[src/rtl/alarm_controller.sv]
// Alarm set-up and firing sequencer for the clock/alarm display path.
// Owns the alarm hour/minute registers, the mode FSM, the blink phase and the ring timer.
module alarm_controller #(
    parameter int unsigned ALARM_H_INIT = 7,
    parameter int unsigned ALARM_M_INIT = 0,
    parameter int unsigned BLINK_TICKS  = 1,
    parameter int unsigned RING_SECS    = 60
) (
    input  logic       clk,
    input  logic       rst_n,
    input  logic       tick_1hz_i,
    input  logic [6:0] cur_h_i,
    input  logic [6:0] cur_m_i,
    input  logic       mode_btn_i,
    input  logic       inc_btn_i,
    input  logic       en_btn_i,
    input  logic       stop_btn_i,
    output logic [6:0] ih_o,
    output logic [6:0] im_o,
    output logic       isset_o,
    output logic       clockon_o,
    output logic       ahset_o,
    output logic       amset_o,
    output logic       pulse_o,
    output logic       ring_o
);

    localparam int unsigned BlinkW = (BLINK_TICKS > 1) ? $clog2(BLINK_TICKS) : 1;
    localparam int unsigned RingW  = $clog2(RING_SECS + 1);

    typedef enum logic [1:0] {StShow, StSetH, StSetM, StRing} state_e;

    state_e            state_q, state_d;
    logic [6:0]        ih_q, ih_d;
    logic [6:0]        im_q, im_d;
    logic              isset_q, isset_d;
    logic              pulse_q, pulse_d;
    logic [BlinkW-1:0] blink_cnt_q, blink_cnt_d;
    logic [RingW-1:0]  ring_cnt_q, ring_cnt_d;
    logic              match_q, match;
    logic              fire;

    // match_q follows match in every state, so fire is a rising edge of the match window.
    assign match = isset_q && (cur_h_i == ih_q) && (cur_m_i == im_q);
    assign fire  = (state_q == StShow) && match && !match_q;

    always_comb begin
        state_d     = state_q;
        ih_d        = ih_q;
        im_d        = im_q;
        isset_d     = isset_q;
        pulse_d     = pulse_q;
        blink_cnt_d = blink_cnt_q;
        ring_cnt_d  = ring_cnt_q;

        unique case (state_q)
            StShow: begin
                pulse_d = 1'b0;
                if (fire) begin
                    state_d    = StRing;
                    ring_cnt_d = '0;
                end else begin
                    if (mode_btn_i) begin
                        state_d     = StSetH;
                        blink_cnt_d = '0;
                    end
                    if (en_btn_i) begin
                        isset_d = ~isset_q;
                    end
                end
            end
            StSetH, StSetM: begin
                if (mode_btn_i) begin
                    state_d     = (state_q == StSetH) ? StSetM : StShow;
                    pulse_d     = 1'b0;
                    blink_cnt_d = '0;
                end else if (inc_btn_i) begin
                    if (state_q == StSetH) begin
                        ih_d = (ih_q == 7'd23) ? 7'd0 : ih_q + 7'd1;
                    end else begin
                        im_d = (im_q == 7'd59) ? 7'd0 : im_q + 7'd1;
                    end
                    pulse_d     = 1'b0;
                    blink_cnt_d = '0;
                end else if (tick_1hz_i) begin
                    if (blink_cnt_q == BlinkW'(BLINK_TICKS - 1)) begin
                        blink_cnt_d = '0;
                        pulse_d     = ~pulse_q;
                    end else begin
                        blink_cnt_d = blink_cnt_q + 1'b1;
                    end
                end
            end
            StRing: begin
                pulse_d = 1'b0;
                if (en_btn_i) begin
                    state_d = StShow;
                    isset_d = 1'b0;
                end else if (stop_btn_i) begin
                    state_d = StShow;
                end else if (tick_1hz_i) begin
                    ring_cnt_d = ring_cnt_q + 1'b1;
                    if (ring_cnt_q == RingW'(RING_SECS - 1)) begin
                        state_d = StShow;
                    end
                end
            end
            default: state_d = StShow;
        endcase
    end

    always_ff @(posedge clk or negedge rst_n) begin
        if (!rst_n) begin
            state_q     <= StShow;
            ih_q        <= 7'(ALARM_H_INIT);
            im_q        <= 7'(ALARM_M_INIT);
            isset_q     <= 1'b0;
            pulse_q     <= 1'b0;
            blink_cnt_q <= '0;
            ring_cnt_q  <= '0;
            match_q     <= 1'b0;
        end else begin
            state_q     <= state_d;
            ih_q        <= ih_d;
            im_q        <= im_d;
            isset_q     <= isset_d;
            pulse_q     <= pulse_d;
            blink_cnt_q <= blink_cnt_d;
            ring_cnt_q  <= ring_cnt_d;
            match_q     <= match;
        end
    end

    assign ih_o      = ih_q;
    assign im_o      = im_q;
    assign isset_o   = isset_q;
    assign clockon_o = (state_q == StShow) || (state_q == StRing);
    assign ahset_o   = (state_q == StSetH);
    assign amset_o   = (state_q == StSetM);
    assign pulse_o   = pulse_q;
    assign ring_o    = (state_q == StRing);

endmodule

[config.mk]
export PLATFORM = ihp-sg13g2
export DESIGN_NAME = alarm_controller
export DESIGN_NICKNAME = d
export VERILOG_FILES = /design/src/rtl/alarm_controller.sv
export SDC_FILE = /design/constraint.sdc
export NUM_CORES = 1
export LEC_CHECK = 0
export BUFFER_PORTS_ARGS = -buffer_cell sg13g2_buf_2
export CAP_MARGIN = 15
export CORE_MARGIN = 20
export CORE_UTILIZATION = 50
export CTS_BUF_LIST = sg13g2_buf_8
export DETAILED_ROUTE_END_ITERATION = 8
export PLACE_DENSITY_LB_ADDON = 0.1
export SYNTH_ARGS = -nofsm -noshare
export SYNTH_HDL_FRONTEND = slang
export SYNTH_SLANG_ARGS = --single-unit
[constraint.sdc]
create_clock -name clk -period 1.4 [get_ports clk]
set_input_delay 0.07 -clock clk [delete_from_list [all_inputs] [get_ports clk]]
set_output_delay 0.07 -clock clk [all_outputs]
set_load 0.1 [all_outputs]
Yosys cells after proc, flatten, opt, wreduce, memory -nomap -nowiden:

Index checks and enable logic that the tools add are counted.

* word-level logic and storage cells: 88
* RAM bits: 0
* ROM bits: 0
* memories kept: 0
* bits in registers: 26
* bits in latches: 0
* bits of input ports: 21
* output and inout port bits: 20

* reduce and logical (&&, ||, !) cells: 18
* divide/modulo/power cells: 0
* bitwise gates (word level): 4
* $add $sub $neg: 4
* magnitude comparators: 0
* shifts and indexed selects: 0
* multiply operators: 0
* muxes and demuxes: 32
* equality and inequality tests: 22

Operators with widths (number)
* 2-to-1 mux 6 bit: 4
* AND reduction 4 bit: 5
* != test 2 bit (second input constant): 9
* 2-to-1 mux 2 bit: 8
* adder 7 x 1 -> 7 bit (second input constant): 2
* == test 7 bit: 2
* 2-to-1 mux 7 bit: 2
* 2-to-1 mux 1 bit: 13
* != test 4 bit (second input constant): 3
* case mux 6 bit (2 select lines): 1
* == test 7 x 5 -> 1 bit (second input constant): 1
* == test 7 x 6 -> 1 bit (second input constant): 1
* adder 6 x 1 -> 6 bit (second input constant): 1
* == test 6 bit (second input constant): 1
* case mux 1 bit (2 select lines): 3
* case mux 2 bit (3 select lines): 1
* AND reduction 5 bit: 1
* == test 2 bit (second input constant): 2
* logical AND 1 bit: 4
* != test 4 x 3 -> 1 bit (second input constant): 1
* inverter 1 bit: 4
* nonzero test 2 bit: 2
* OR reduction 2 bit: 2
* != test 3 bit (second input constant): 1
* other kinds (6): 6

Depth between registers and ports, before layout:

Gate-level depths: netlist (run 1).

* depth in word-level cells: 7
* mapped depth: 7

Least setup slack after synthesis (run 1):

Ideal clock, no wire load.

* path kind: register -> register
* from: reg state_q[1]
* to: reg pulse_q (netlist: pulse_o)
* path buffers: 0
* period minus slack after synthesis: 1657 ps
* arrival: 1499 ps
* library setup time: 157 ps
* path slack: -257 ps
* cell stages (with the launch flop): 5
* path through: dfrbpq_1 nand2b_1 inv_1 nor2_1 nor4_1

* longest elaborated chain between the ends: 4
* elaborated cells on any way between the ends: 10

RTL lines
* start, declared: RTL line 33 `state_e state_q, state_d;`
* start signal, assigned: RTL line 114 `state_q <= StShow;`
* start signal, assigned: RTL line 123 `state_q <= state_d;`
* == test 2 x 1 -> 1 bit (*)
* named net ahset_o: RTL line 22 `output logic ahset_o,`
* OR reduction 2 bit (*): RTL line 56 `unique case (state_q)`
* != test 4 bit (no line)
* AND reduction 2 bit (no line)
* end signal, assigned: RTL line 127 `pulse_q <= pulse_d;`
* end, declared: RTL line 37 `logic pulse_q, pulse_d;`

The timed path passes the listed nets; every way through them passes the cells marked *.
A chain may end at the register's enable or synchronous reset.

Worst setup path after layout (run 1):

* from: reg ih_q[0] (netlist: ih_o[0])
* to: reg ring_cnt_q[3]

* longest elaborated chain between the ends: 7

RTL lines
* start, declared: RTL line 34 `logic [6:0] ih_q, ih_d;`
* start signal, assigned: RTL line 115 `ih_q <= 7'(ALARM_H_INIT);`
* start signal, assigned: RTL line 124 `ih_q <= ih_d;`
* == test 7 bit: RTL line 44 `assign match = isset_q && (cur_h_i == ih_q) && (cur_m_i == im_q);`
* logical AND 1 bit (2 in series): RTL line 44
* logical AND 1 bit (2 in series): RTL line 45 `assign fire = (state_q == StShow) && match && !match_q;`
* != test 2 bit (no line)
* AND reduction 5 bit (no line)
* end signal, assigned: RTL line 129 `ring_cnt_q <= ring_cnt_d;`
* end, declared: RTL line 39 `logic [RingW-1:0] ring_cnt_q, ring_cnt_d;`

Every way passes these cells.

==> qor.csv, run 1 <==
stage,metric,value,unit
clock_tree,cts-buffers-inserted,5,
final_layout,antenna_cells,0,
final_layout,layout_commonest_cell,buf_2,
setup_path,critical_path.cell_chain,"xnor2_1, nor4_2, nand4_1, nor2b_2, o21ai_1",
placement,globalplace.congestion,0.526,
sta,worst_slack,0.157,ns
placement,place_ws,0.160,ns
final_layout,drive_gt1_share,25.5,%
clock_tree,clock_tree.root_cell,buf_8,
detailed_routing,metal4_length,104,um
setup_path,crit_path_start_kind,register,
setup_path,crit_fanout,7,
setup_path,max_stage_delay,0.27,ns
detailed_routing,wl_metal2,2710,um
logic_synthesis,syn_inst,158,
clock_tree,cts-resized-gates,0,
detailed_routing,initialDrtViolationCount,92,
global_route,grtUsageTotal,5.73,%
sta,fin_crit,1.24,ns
global_route,grt_max_degree,9,
global_route,grt_pass1_wl,7930,um
die,dieWidth,112,um
detailed_routing,via_per_inst,6.05,
sta,clock_skew,0.00197,ns
power_and_ir_drop,p_leak,0.126,uW
die,start_util,53.5,%
final_layout,multi_input_area,1260,sq um
die,tap_cells,0,
global_route,antenna_found_initial,0,
clock_tree,htree_num_levels,2,
clock_tree,cts_setup_buffers,0,
clock_tree,clk_latency,0.14,ns
final_layout,finalNetCount,228,
logic_synthesis,syn_nets,179,
detailed_routing,wl_per_cell,24.7,um
setup_path,critPathSlowestCell,nand4_1,
sta,setup_viol,0,
placement,port_buffers,40,
logic_synthesis,synth_seq_cells,25,
final_layout,register_area,1230,sq um
job,maxCapViolations,0,
hold_path,min_path_type,input pin to register,
sta,maxSlewViolCount,0,
logic_synthesis,synth.lib_cells_used.distinct,27,
detailed_routing,wl,5130,um
clock_tree,cts.path.max_buffers,2,
setup_path,path_class,register to register,
logic_synthesis,netlist_area,2600,sq um
die,core,4870,sq um
die,die-area,12600,sq um
setup_path,endpoint_kind,register,
clock_tree,path_clk_slew,0.03,ns
global_route,grt_pass1_vias,1259,
final_layout,final_cell_mix,"buf_2 (40), dfrbpq_1 (23), o21ai_1 (21)",
detailed_routing,routed-wl-metal3,2310,um
die,rows,18,
logic_synthesis,seq_area_frac_synth,47.1,%
detailed_routing,routed-via-count,1258,
sta,finalSetupTns,0,ns
sta,hold_violations,0,
final_layout,nFillCells,263,
sta,fmax,0.804,GHz
status,status,finished clean,
detailed_routing,drc_errors,0,
sta,period_share,88.8,%
power_and_ir_drop,power.density,1010,nW/um^2
sta,rsz0062_at_grt,false,
final_layout,syn_to_final_growth,18.8,%
logic_synthesis,yosys_warnings,1,
sta,slew_headroom,90.2,%
logic_synthesis,avgSynthCellArea,16.5,sq um
die,die_y,112,um
die,io_pins,41,
power_and_ir_drop,vdd_drop_max,6460,uV
setup_path,critPathArrivalTime,1.25,ns
detailed_routing,maxUsedRoutingLayer,Metal4,
global_route,grt_overflow,0,
detailed_routing,antenna_left,0,
clock_tree,ctsHoldBuffers,0,
sta,drv_fanout,0,
sta,tightest_slew,0.247,ns
clock_tree,cts_tree,done,
setup_path,cp_data_required_time,1.41,ns
clock_tree,cts_sinks,25,
detailed_routing,drt-pass1-iter-count,4,
placement,dp_hpwl,4100,um
metal layers:
metal   GRT usage (%)  up-vias
Metal5              0        -
Metal4              0        0
Metal3           8.92       26
Metal2           14.8      578
Metal1              -      654
registers in the layout (all words and copies together), names as in the netlist:
| signal | count |
|---|---|
| pulse_o | 1 |
| match_q | 1 |
| im_o | 7 |
| state_q | 2 |
| ring_cnt_q | 6 |
| isset_o | 1 |
| ih_o | 7 |
logic make-up (layout without fill, tap and decap cells):
| group | count (synthesis) | count (layout) | share of synthesized area, % |
|---|---|---|---|
| AO/OA/AOI/OAI | 28 | 28 | 10.2 |
| multiplexers | 2 | 2 | 1.39 |
| XOR/XNOR | 22 | 22 | 12.3 |
| AND/OR/NAND/NOR | 66 | 66 | 24.5 |
| flip-flops | 25 | 25 | 47.1 |
| buffers and inverters | 15 | 65 | 4.60 |
critical path: cells and delay by family, from the launching register on:
family,cells,cell delay (ns)
AND/OR/NAND/NOR,3,0.64
AO/OA/AOI/OAI,1,0.12
XOR/XNOR,1,0.13
flip-flops,1,0.22
path summary, 6_finish.rpt:
check,endpoint,slack (ns),cells past startpoint,start
worst max register to register,ring_cnt_q[3],0.16,5,ih_o[0]
worst min-delay path,pulse_o,0.07,2,inc_btn_i
worst min register to register,ring_cnt_q[4],0.32,2,ring_cnt_q[4]
worst max-delay path,ring_cnt_q[3],0.16,5,ih_o[0]
min in group asynchronous,pulse_o,0.16,1,rst_n
max in group asynchronous,im_o[1],0.97,2,rst_n
final cells by class:
class,instances,area share [%]
timing repair buffer,47,13.4
clock buffer,5,3.81
multi-input combinational,118,40.8
inverter,10,1.76
clock inverter,3,0.528
sequential,25,39.7
synthesized netlist by cell type:
| cell type | n | area share, % |
|---|---|---|
| dfrbpq_1 | 25 | 47 |
| o21ai_1 | 21 | 7.3 |
| nand2_1 | 14 | 3.9 |
| xnor2_1 | 11 | 6.1 |
| xor2_1 | 11 | 6.1 |
| inv_1 | 10 | 2.1 |
| nand3_1 | 8 | 2.8 |
| and2_1 | 7 | 2.4 |
| nor2_1 | 7 | 2.0 |
| nand2b_1 | 6 | 2.1 |
| nor3_1 | 5 | 1.7 |
| a21oi_1 | 3 | 1.0 |
| and4_1 | 3 | 1.7 |
| buf_2 | 3 | 1.0 |
| nand4_1 | 3 | 1.3 |
| nor2b_1 | 3 | 1.0 |
| nor4_2 | 3 | 2.5 |
| a21o_1 | 2 | 0.98 |
| a22oi_1 | 2 | 0.83 |
| mux2_1 | 2 | 1.4 |
| nor2b_2 | 2 | 0.98 |
| or2_1 | 2 | 0.70 |
| and3_1 | 1 | 0.49 |
| buf_4 | 1 | 0.56 |
| buf_8 | 1 | 0.91 |
| nor4_1 | 1 | 0.42 |
| or3_1 | 1 | 0.49 |
power by group:
part	internal [uW]	total [uW]	switching (uW)
Clock	270	447	176
Sequential	1240	1400	166
Combinational	343	1280	933
per-stage QoR:
step / area, sq um / hold WS (ns) / power, uW / utilization, % / std cells
2_1_floorplan: 2610 / 0.130 / 2430 / - / 158
3_3_place_gp: 2960 / 0.214 / 2670 / 60.8 / 200
3_5_place_dp: 2960 / 0.217 / 2690 / 60.8 / 200
6_report: 3090 / 0.0670 / 3130 / 63.5 / 208
4_1_cts: 3090 / 0.0659 / 3140 / 63.5 / 208
5_1_grt: 3090 / 0.0684 / 3250 / 63.5 / 208
Note: power is estimated with default switching activity, not from simulation.
==> inputs of run 2 (changes only) <==
clock period = 1.53 ns   (was 1.4 ns; I/O delays follow)
==> run 2 against run 1 <==
Clock skew about the same. Hold slack better by 0.0068 ns. Total power down 9.0%. Global-route usage about the same. Sequential share of layout area up 0.12 points. Die area unchanged. Critical path type unchanged. Core utilization down 0.37 points. Combinational power down 10%. Via count down 4.1%. Largest power group unchanged. Count of clock-buffer cells in the layout unchanged. Register-to-register slack better by 0.097 ns. Non-clock buffer count down 2.
==> qor.csv, run 2 (synthesis gave the netlist of run 1 again) <==
stage,metric,value,unit,change
status,status,finished clean,,
setup_path,cp_data_required_time,1.56,ns,+0.15 ns
power_and_ir_drop,power.density,926,nW/um^2,-8.5%
sta,rsz0062_at_grt,false,,
setup_path,path_class,register to register,,
clock_tree,clock_tree.root_cell,buf_8,,
sta,hold_violations,0,,unchanged
clock_tree,cts_tree,done,,
sta,fmax,0.784,GHz,-2.6%
setup_path,r2r_slack,0.25,ns,+0.10 ns
power_and_ir_drop,p_leak,0.128,uW,+1.6%
detailed_routing,drc_errors,0,,unchanged
setup_path,cp_num_buf_inv,0,,unchanged
setup_path,critPathArrivalTime,1.31,ns,+0.06 ns
global_route,grt_pass1_vias,1338,,+6.3%
setup_path,critPathTopFamily,simple AND/OR/NAND/NOR gates,,
setup_path,reg2reg_from,im_o[5],,
setup_path,reg2reg_to,isset_o,,
final_layout,final_cell_mix,"buf_2 (40), dfrbpq_1 (25), o21ai_1 (21)",,
global_route,use_metal2,14.8,%,+0.078 points
final_layout,utilization,63.2,%,-0.37 points
final_layout,fin_area,3070,sq um,-0.59%
clock_tree,ctsHoldBuffers,0,,unchanged
clock_tree,cts.path.max_buffers,2,,unchanged
setup_path,crit_start,im_o[5],,
global_route,grt_util_metal4,0.195,%,+0.20 points
sta,slew_headroom,89.5,%,-0.62 points
setup_path,critPathSlowestCell,nand4_1,,
detailed_routing,wl,5000,um,-2.6%
placement,dp_hpwl,4040,um,-1.5%
sta,setup_viol,0,,unchanged
global_route,antenna_found_initial,0,,unchanged
sta,tightest_slew,0.262,ns,+0.0155 ns
detailed_routing,drt-pass1-iter-count,4,,unchanged
sta,clock_skew,0.00163,ns,-0.000342 ns
setup_path,critical_path.cell_chain,"xnor2_1, and4_1, nand4_1, nor2b_2, or2_1",,
sta,drv_fanout,0,,unchanged
hold_path,min_path_type,input pin to register,,
setup_path,crit_fanout,7,,unchanged
setup_path,endpoint_kind,register,,
clock_tree,clk_latency,0.14,ns,about the same
final_layout,layout_commonest_cell,buf_2,,
final_layout,nFillCells,258,,-1.9%
setup_path,max_stage_delay,0.25,ns,-0.02 ns
detailed_routing,via_per_inst,5.85,,-3.2%
power_and_ir_drop,vdd_drop_max,7270,uV,+13%
job,maxCapViolations,0,,unchanged
detailed_routing,antenna_left,0,,unchanged
clock_tree,htree_num_levels,2,,unchanged
global_route,grt_pass1_wl,8040,um,+1.3%
global_route,grtUsageTotal,5.76,%,+0.033 points
clock_tree,cts_sinks,25,,unchanged
clock_tree,path_clk_slew,0.03,ns,about the same
placement,globalplace.congestion,0.529,,+0.55%
final_layout,drive_gt1_share,24.8,%,-0.72 points
die,start_util,53.5,%,unchanged
placement,port_buffers,40,,unchanged
hold_path,holdPathStages,2,,unchanged
global_route,grt_overflow,0,,unchanged
die,tap_cells,0,,unchanged
final_layout,syn_to_final_growth,18.1,%,
setup_path,crit_end,isset_o,,
sta,fin_crit,1.28,ns,+0.0331 ns
die,die_y,112,um,unchanged
placement,place_ws,0.269,ns,+0.109 ns
global_route,grt.busiest_layer,Metal2,,
final_layout,finalNetCount,226,,-0.88%
sta,finalSetupTns,0,ns,unchanged
die,core,4870,sq um,unchanged
setup_path,path_depth,5,,unchanged
clock_tree,cts_setup_buffers,0,,unchanged
die,io_pins,41,,unchanged
final_layout,antenna_cells,0,,unchanged
placement,placed_cell_area,2940,sq um,-0.61%
global_route,grtUsagemetal3,8.84,%,-0.087 points
sta,period_share,83.4,%,-5.4 points
detailed_routing,initialDrtViolationCount,67,,-27%
sta,worst_slack,0.254,ns,+0.0969 ns
global_route,grt_max_degree,9,,unchanged
clock_tree,cts-resized-gates,0,,unchanged
sta,maxSlewViolCount,0,,unchanged
setup_path,r2r_cells,5,,unchanged
detailed_routing,routed-via-count,1206,,-4.1%
detailed_routing,wl_per_cell,24.3,um,-1.7%
die,die-area,12600,sq um,unchanged
setup_path,crit_path_start_kind,register,,
die,rows,18,,unchanged
die,dieWidth,112,um,unchanged
clock_tree,cts-buffers-inserted,5,,unchanged
[run 2: metrics by stage]
stage / hold WS, ns / power (uW) / cells
final: 0.0738 / 2850 / 206
after global routing: 0.0784 / 2960 / 206
after CTS: 0.0710 / 2860 / 206
after detailed placement: 0.221 / 2450 / 198
after global placement: 0.225 / 2430 / 198
after floorplan: 0.137 / 2220 / 158
[run 2: area by class of cell]
class	instances	area, sq um	area share (%)
Timing Repair Buffer	45	399	13.0
Inverter	10	54.4	1.77
Sequential cell	25	1220	39.8
Multi-Input combinational cell	118	1260	41.0
Clock buffer	5	118	3.84
Clock inverter	3	16.3	0.531
[run 2: layer usage]
metal,vias up,wire (um)
Metal2,549,2680
Metal5,-,0
Metal3,8,2270
Metal1,649,-
Metal4,0,47
[run 2: power by group]
| part | switching [uW] | internal [uW] |
|---|---|---|
| Sequential | 146 | 1130 |
| Clock | 169 | 247 |
| Combinational | 845 | 309 |
| Total | 1160 | 1680 |
[run 2: worst min path at each step]
stage                     from       to  slack [ns]
floorplan           mode_btn_i  pulse_o        0.14
global placement     inc_btn_i  pulse_o        0.22
detailed placement   inc_btn_i  pulse_o        0.22
CTS                  inc_btn_i  pulse_o        0.07
global route         inc_btn_i  pulse_o        0.08
finish               inc_btn_i  pulse_o        0.07
==> inputs of run 3 (changes only) <==
ABC_AREA = 1   (was default)
clock period = 1.1 ns   (was 1.53 ns; I/O delays follow)
==> run 3 against run 2 <==
Final area increased by 16%. First-iteration DRC count grew 4.5%. Worst setup slack lost 0.22 ns. Clock power grew 35%. Clock skew rose by 0.0023 ns. Total power is 53% higher. Critical endpoint is now ih_o[5]. Largest cell class unchanged.
==> qor.csv, run 3 <==
stage,metric,value,unit,change
logic_synthesis,synthFlopType,dfrbpq_1,,
placement,dp_cells,241,,+22%
sta,fmax,0.941,GHz,+20%
final_layout,multi_input_area,1410,sq um,+12%
sta,clock_skew,0.00397,ns,+0.00234 ns
global_route,grt_pass1_vias,1434,,+7.2%
final_layout,syn_to_final_growth,31.5,%,
logic_synthesis,seq_area_frac_synth,45.1,%,-2.0 points
setup_path,r2r_slack,0.04,ns,-0.22 ns
global_route,grt_max_degree,9,,unchanged
power_and_ir_drop,p_sw_share,42.2,%,+1.4 points
die,dieWidth,114,um,+1.4%
detailed_routing,routed-via-count,1400,,+16%
final_layout,final_cell_mix,"buf_2 (41), buf_1 (31), nand2_1 (29)",,
sta,maxSlewViolCount,0,,unchanged
logic_synthesis,synth_seq_cells,25,,unchanged
die,io_pins,41,,unchanged
sta,hold_violations,0,,unchanged
sta,finalSetupTns,0,ns,unchanged
logic_synthesis,netlist_area,2720,sq um,+4.5%
setup_path,crit_path_start_kind,register,,
sta,tightest_slew,0.248,ns,-0.0143 ns
clock_tree,cts_tree,done,,
final_layout,nFillCells,231,,-10%
logic_synthesis,synth_common_cells,"nand2_1 (44), dfrbpq_1 (25), nor2_1 (23)",,
power_and_ir_drop,p_switching,1840,uW,+58%
detailed_routing,wl_per_cell,20.5,um,-16%
placement,dp_hpwl,4390,um,+8.8%
setup_path,endpoint_kind,register,,
final_layout,layout_commonest_cell,buf_2,,
sta,rsz0062_at_grt,true,,
job,maxCapViolations,0,,unchanged
clock_tree,cts.path.max_buffers,2,,unchanged
detailed_routing,drc_errors,0,,unchanged
global_route,antenna_found_initial,0,,unchanged
setup_path,crit_fanout,5,,-2
detailed_routing,drt-pass1-iter-count,4,,unchanged
clock_tree,clock_tree.root_cell,buf_8,,
detailed_routing,via_per_inst,5.15,,-12%
clock_tree,ctsHoldBuffers,0,,unchanged
die,start_util,54.4,%,+0.93 points
placement,globalplace.congestion,0.542,,+2.4%
final_layout,utilization,71.5,%,+8.4 points
die,die_y,114,um,+1.4%
power_and_ir_drop,internal_power,2510,uW,+49%
sta,setup_viol,0,,unchanged
power_and_ir_drop,power.density,1220,nW/um^2,+31%
power_and_ir_drop,clockPowerShare,13.0,%,-1.6 points
setup_path,path_class,register to register,,
power_and_ir_drop,p_seq_share,42.6,%,-2.2 points
final_layout,register_area,1250,sq um,+2.4%
die,tap_cells,0,,unchanged
clock_tree,clk_latency,0.14,ns,about the same
setup_path,cp_data_required_time,1.12,ns,-0.44 ns
sta,drv_fanout,0,,unchanged
global_route,grtUsageTotal,5.86,%,+0.10 points
detailed_routing,initialDrtViolationCount,70,,+4.5%
setup_path,critPathArrivalTime,1.08,ns,-0.23 ns
clock_tree,cts_sinks,25,,unchanged
logic_synthesis,syn_inst,192,,+22%
die,rows,18,,unchanged
sta,slew_headroom,90.1,%,+0.57 points
final_layout,drive_gt1_share,43.0,%,+18 points
status,status,finished clean,,
final_layout,finalNetCount,292,,+29%
detailed_routing,antenna_left,0,,unchanged
clock_tree,cts-buffers-inserted,5,,unchanged
sta,fin_crit,1.06,ns,-0.214 ns
logic_synthesis,synth.lib_cells_used.distinct,24,,-11%
clock_tree,htree_num_levels,2,,unchanged
power_and_ir_drop,combPwrFrac,44.4,%,+3.8 points
clock_tree,path_clk_slew,0.03,ns,about the same
power_and_ir_drop,vdd_drop_max,19100,uV,+160%
logic_synthesis,syn_nets,213,,+19%
detailed_routing,wl,5560,um,+11%
die,core,5000,sq um,+2.7%
logic_synthesis,synth.most_common_cell,nand2_1,,
final_layout,finalNonFillerCells,272,,+32%
logic_synthesis,synth_area_leader_cell,dfrbpq_1,,
die,die-area,12900,sq um,+2.9%
logic_synthesis,synth_top_area_share,45.1,%,-2.0 points
logic_synthesis,yosys_warnings,1,,unchanged
logic_synthesis,synthTopCellsByArea,"dfrbpq_1 (45%), nand2_1 (12%), nor2_1 (6.1%)",,
global_route,grt_pass1_wl,8260,um,+2.8%
final_layout,antenna_cells,0,,unchanged
power_and_ir_drop,p_leak,0.113,uW,-11%
placement,port_buffers,40,,unchanged
hold_path,min_path_type,input pin to register,,
logic_synthesis,avgSynthCellArea,14.2,sq um,-14%
sta,period_share,96.6,%,+13 points
global_route,grt_overflow,0,,unchanged
-- run 3: critical path, stage by stage (launching register included) --
cell and delay [ns]:
dfrbpq_2 0.21, nor2b_2 0.12, nand3_1 0.13, inv_2 0.07
nand3_1 0.15, nor2_2 0.09, buf_1 0.09, xnor2_1 0.08
-- run 3: through the flow --
step	setup slack, ns	power (uW)	hold WS [ns]	area (sq um)
3_3_place_gp	0.0356	3650	0.209	3210
5_1_grt	-0.0285	4540	0.0697	3570
6_report	0.0375	4350	0.0681	3570
4_1_cts	0.00358	4270	0.0634	3400
2_1_floorplan	-0.302	3270	0.115	2780
3_5_place_dp	-0.0187	3680	0.217	3210
-- run 3: cells by family (layout without fill, tap and decap cells) --
family | count (synthesis) | in the layout | share of synthesized area (%)
buffers and inverters | 25 | 105 | 6.68
xor gates and xnor gates | 12 | 12 | 6.41
and+or+nand+nor | 114 | 114 | 36.0
muxes | 1 | 1 | 0.668
DFF | 25 | 25 | 45.1
AOI/OAI and AO/OA | 15 | 15 | 5.14
-- run 3: layout make-up --
type	instances	area share, %
multi-input combinational	142	39.3
sequential	25	35.1
timing repair buffer	72	16.7
inverter	25	5.13
clock buffer	5	3.30
clock inverter	3	0.457
-- run 3: final timing paths --
check	start	to	cells after the start
max	state_q[0]	ih_o[5]	7
min	mode_btn_i	pulse_o	2
max reg2reg	state_q[0]	ih_o[5]	7
min reg2reg	ring_cnt_q[2]	ring_cnt_q[2]	2
max in group asynchronous	rst_n	im_o[0]	2
min in group asynchronous	rst_n	state_q[1]	1
-- run 3: layer usage --
metal,wire length (um),track usage (%),vias to the layer above
Metal1,-,-,781
Metal4,182,0.417,0
Metal2,2860,14.0,592
Metal3,2520,9.64,27
Metal5,0,0,-
-- run 3: power groups by stage --
stage | Sequential, uW | Combinational, uW | Clock, uW
floorplan | 2310 | 962 | 0
global placement | 1860 | 1800 | 0
detailed placement | 1870 | 1820 | 0
CTS | 1850 | 1840 | 577
global route | 1880 | 2050 | 606
finish | 1850 | 1930 | 565
-- run 3: timing repair --
| item | 4_1_cts | 5_1_grt |
|---|---|---|
| resized for setup | 0 | 16 |
| endpoints found under the setup margin | 1 | 15 |
| pin swaps | 3 | 13 |
| setup buffers | 8 | 16 |
| endpoints found under the hold margin | 0 | 0 |
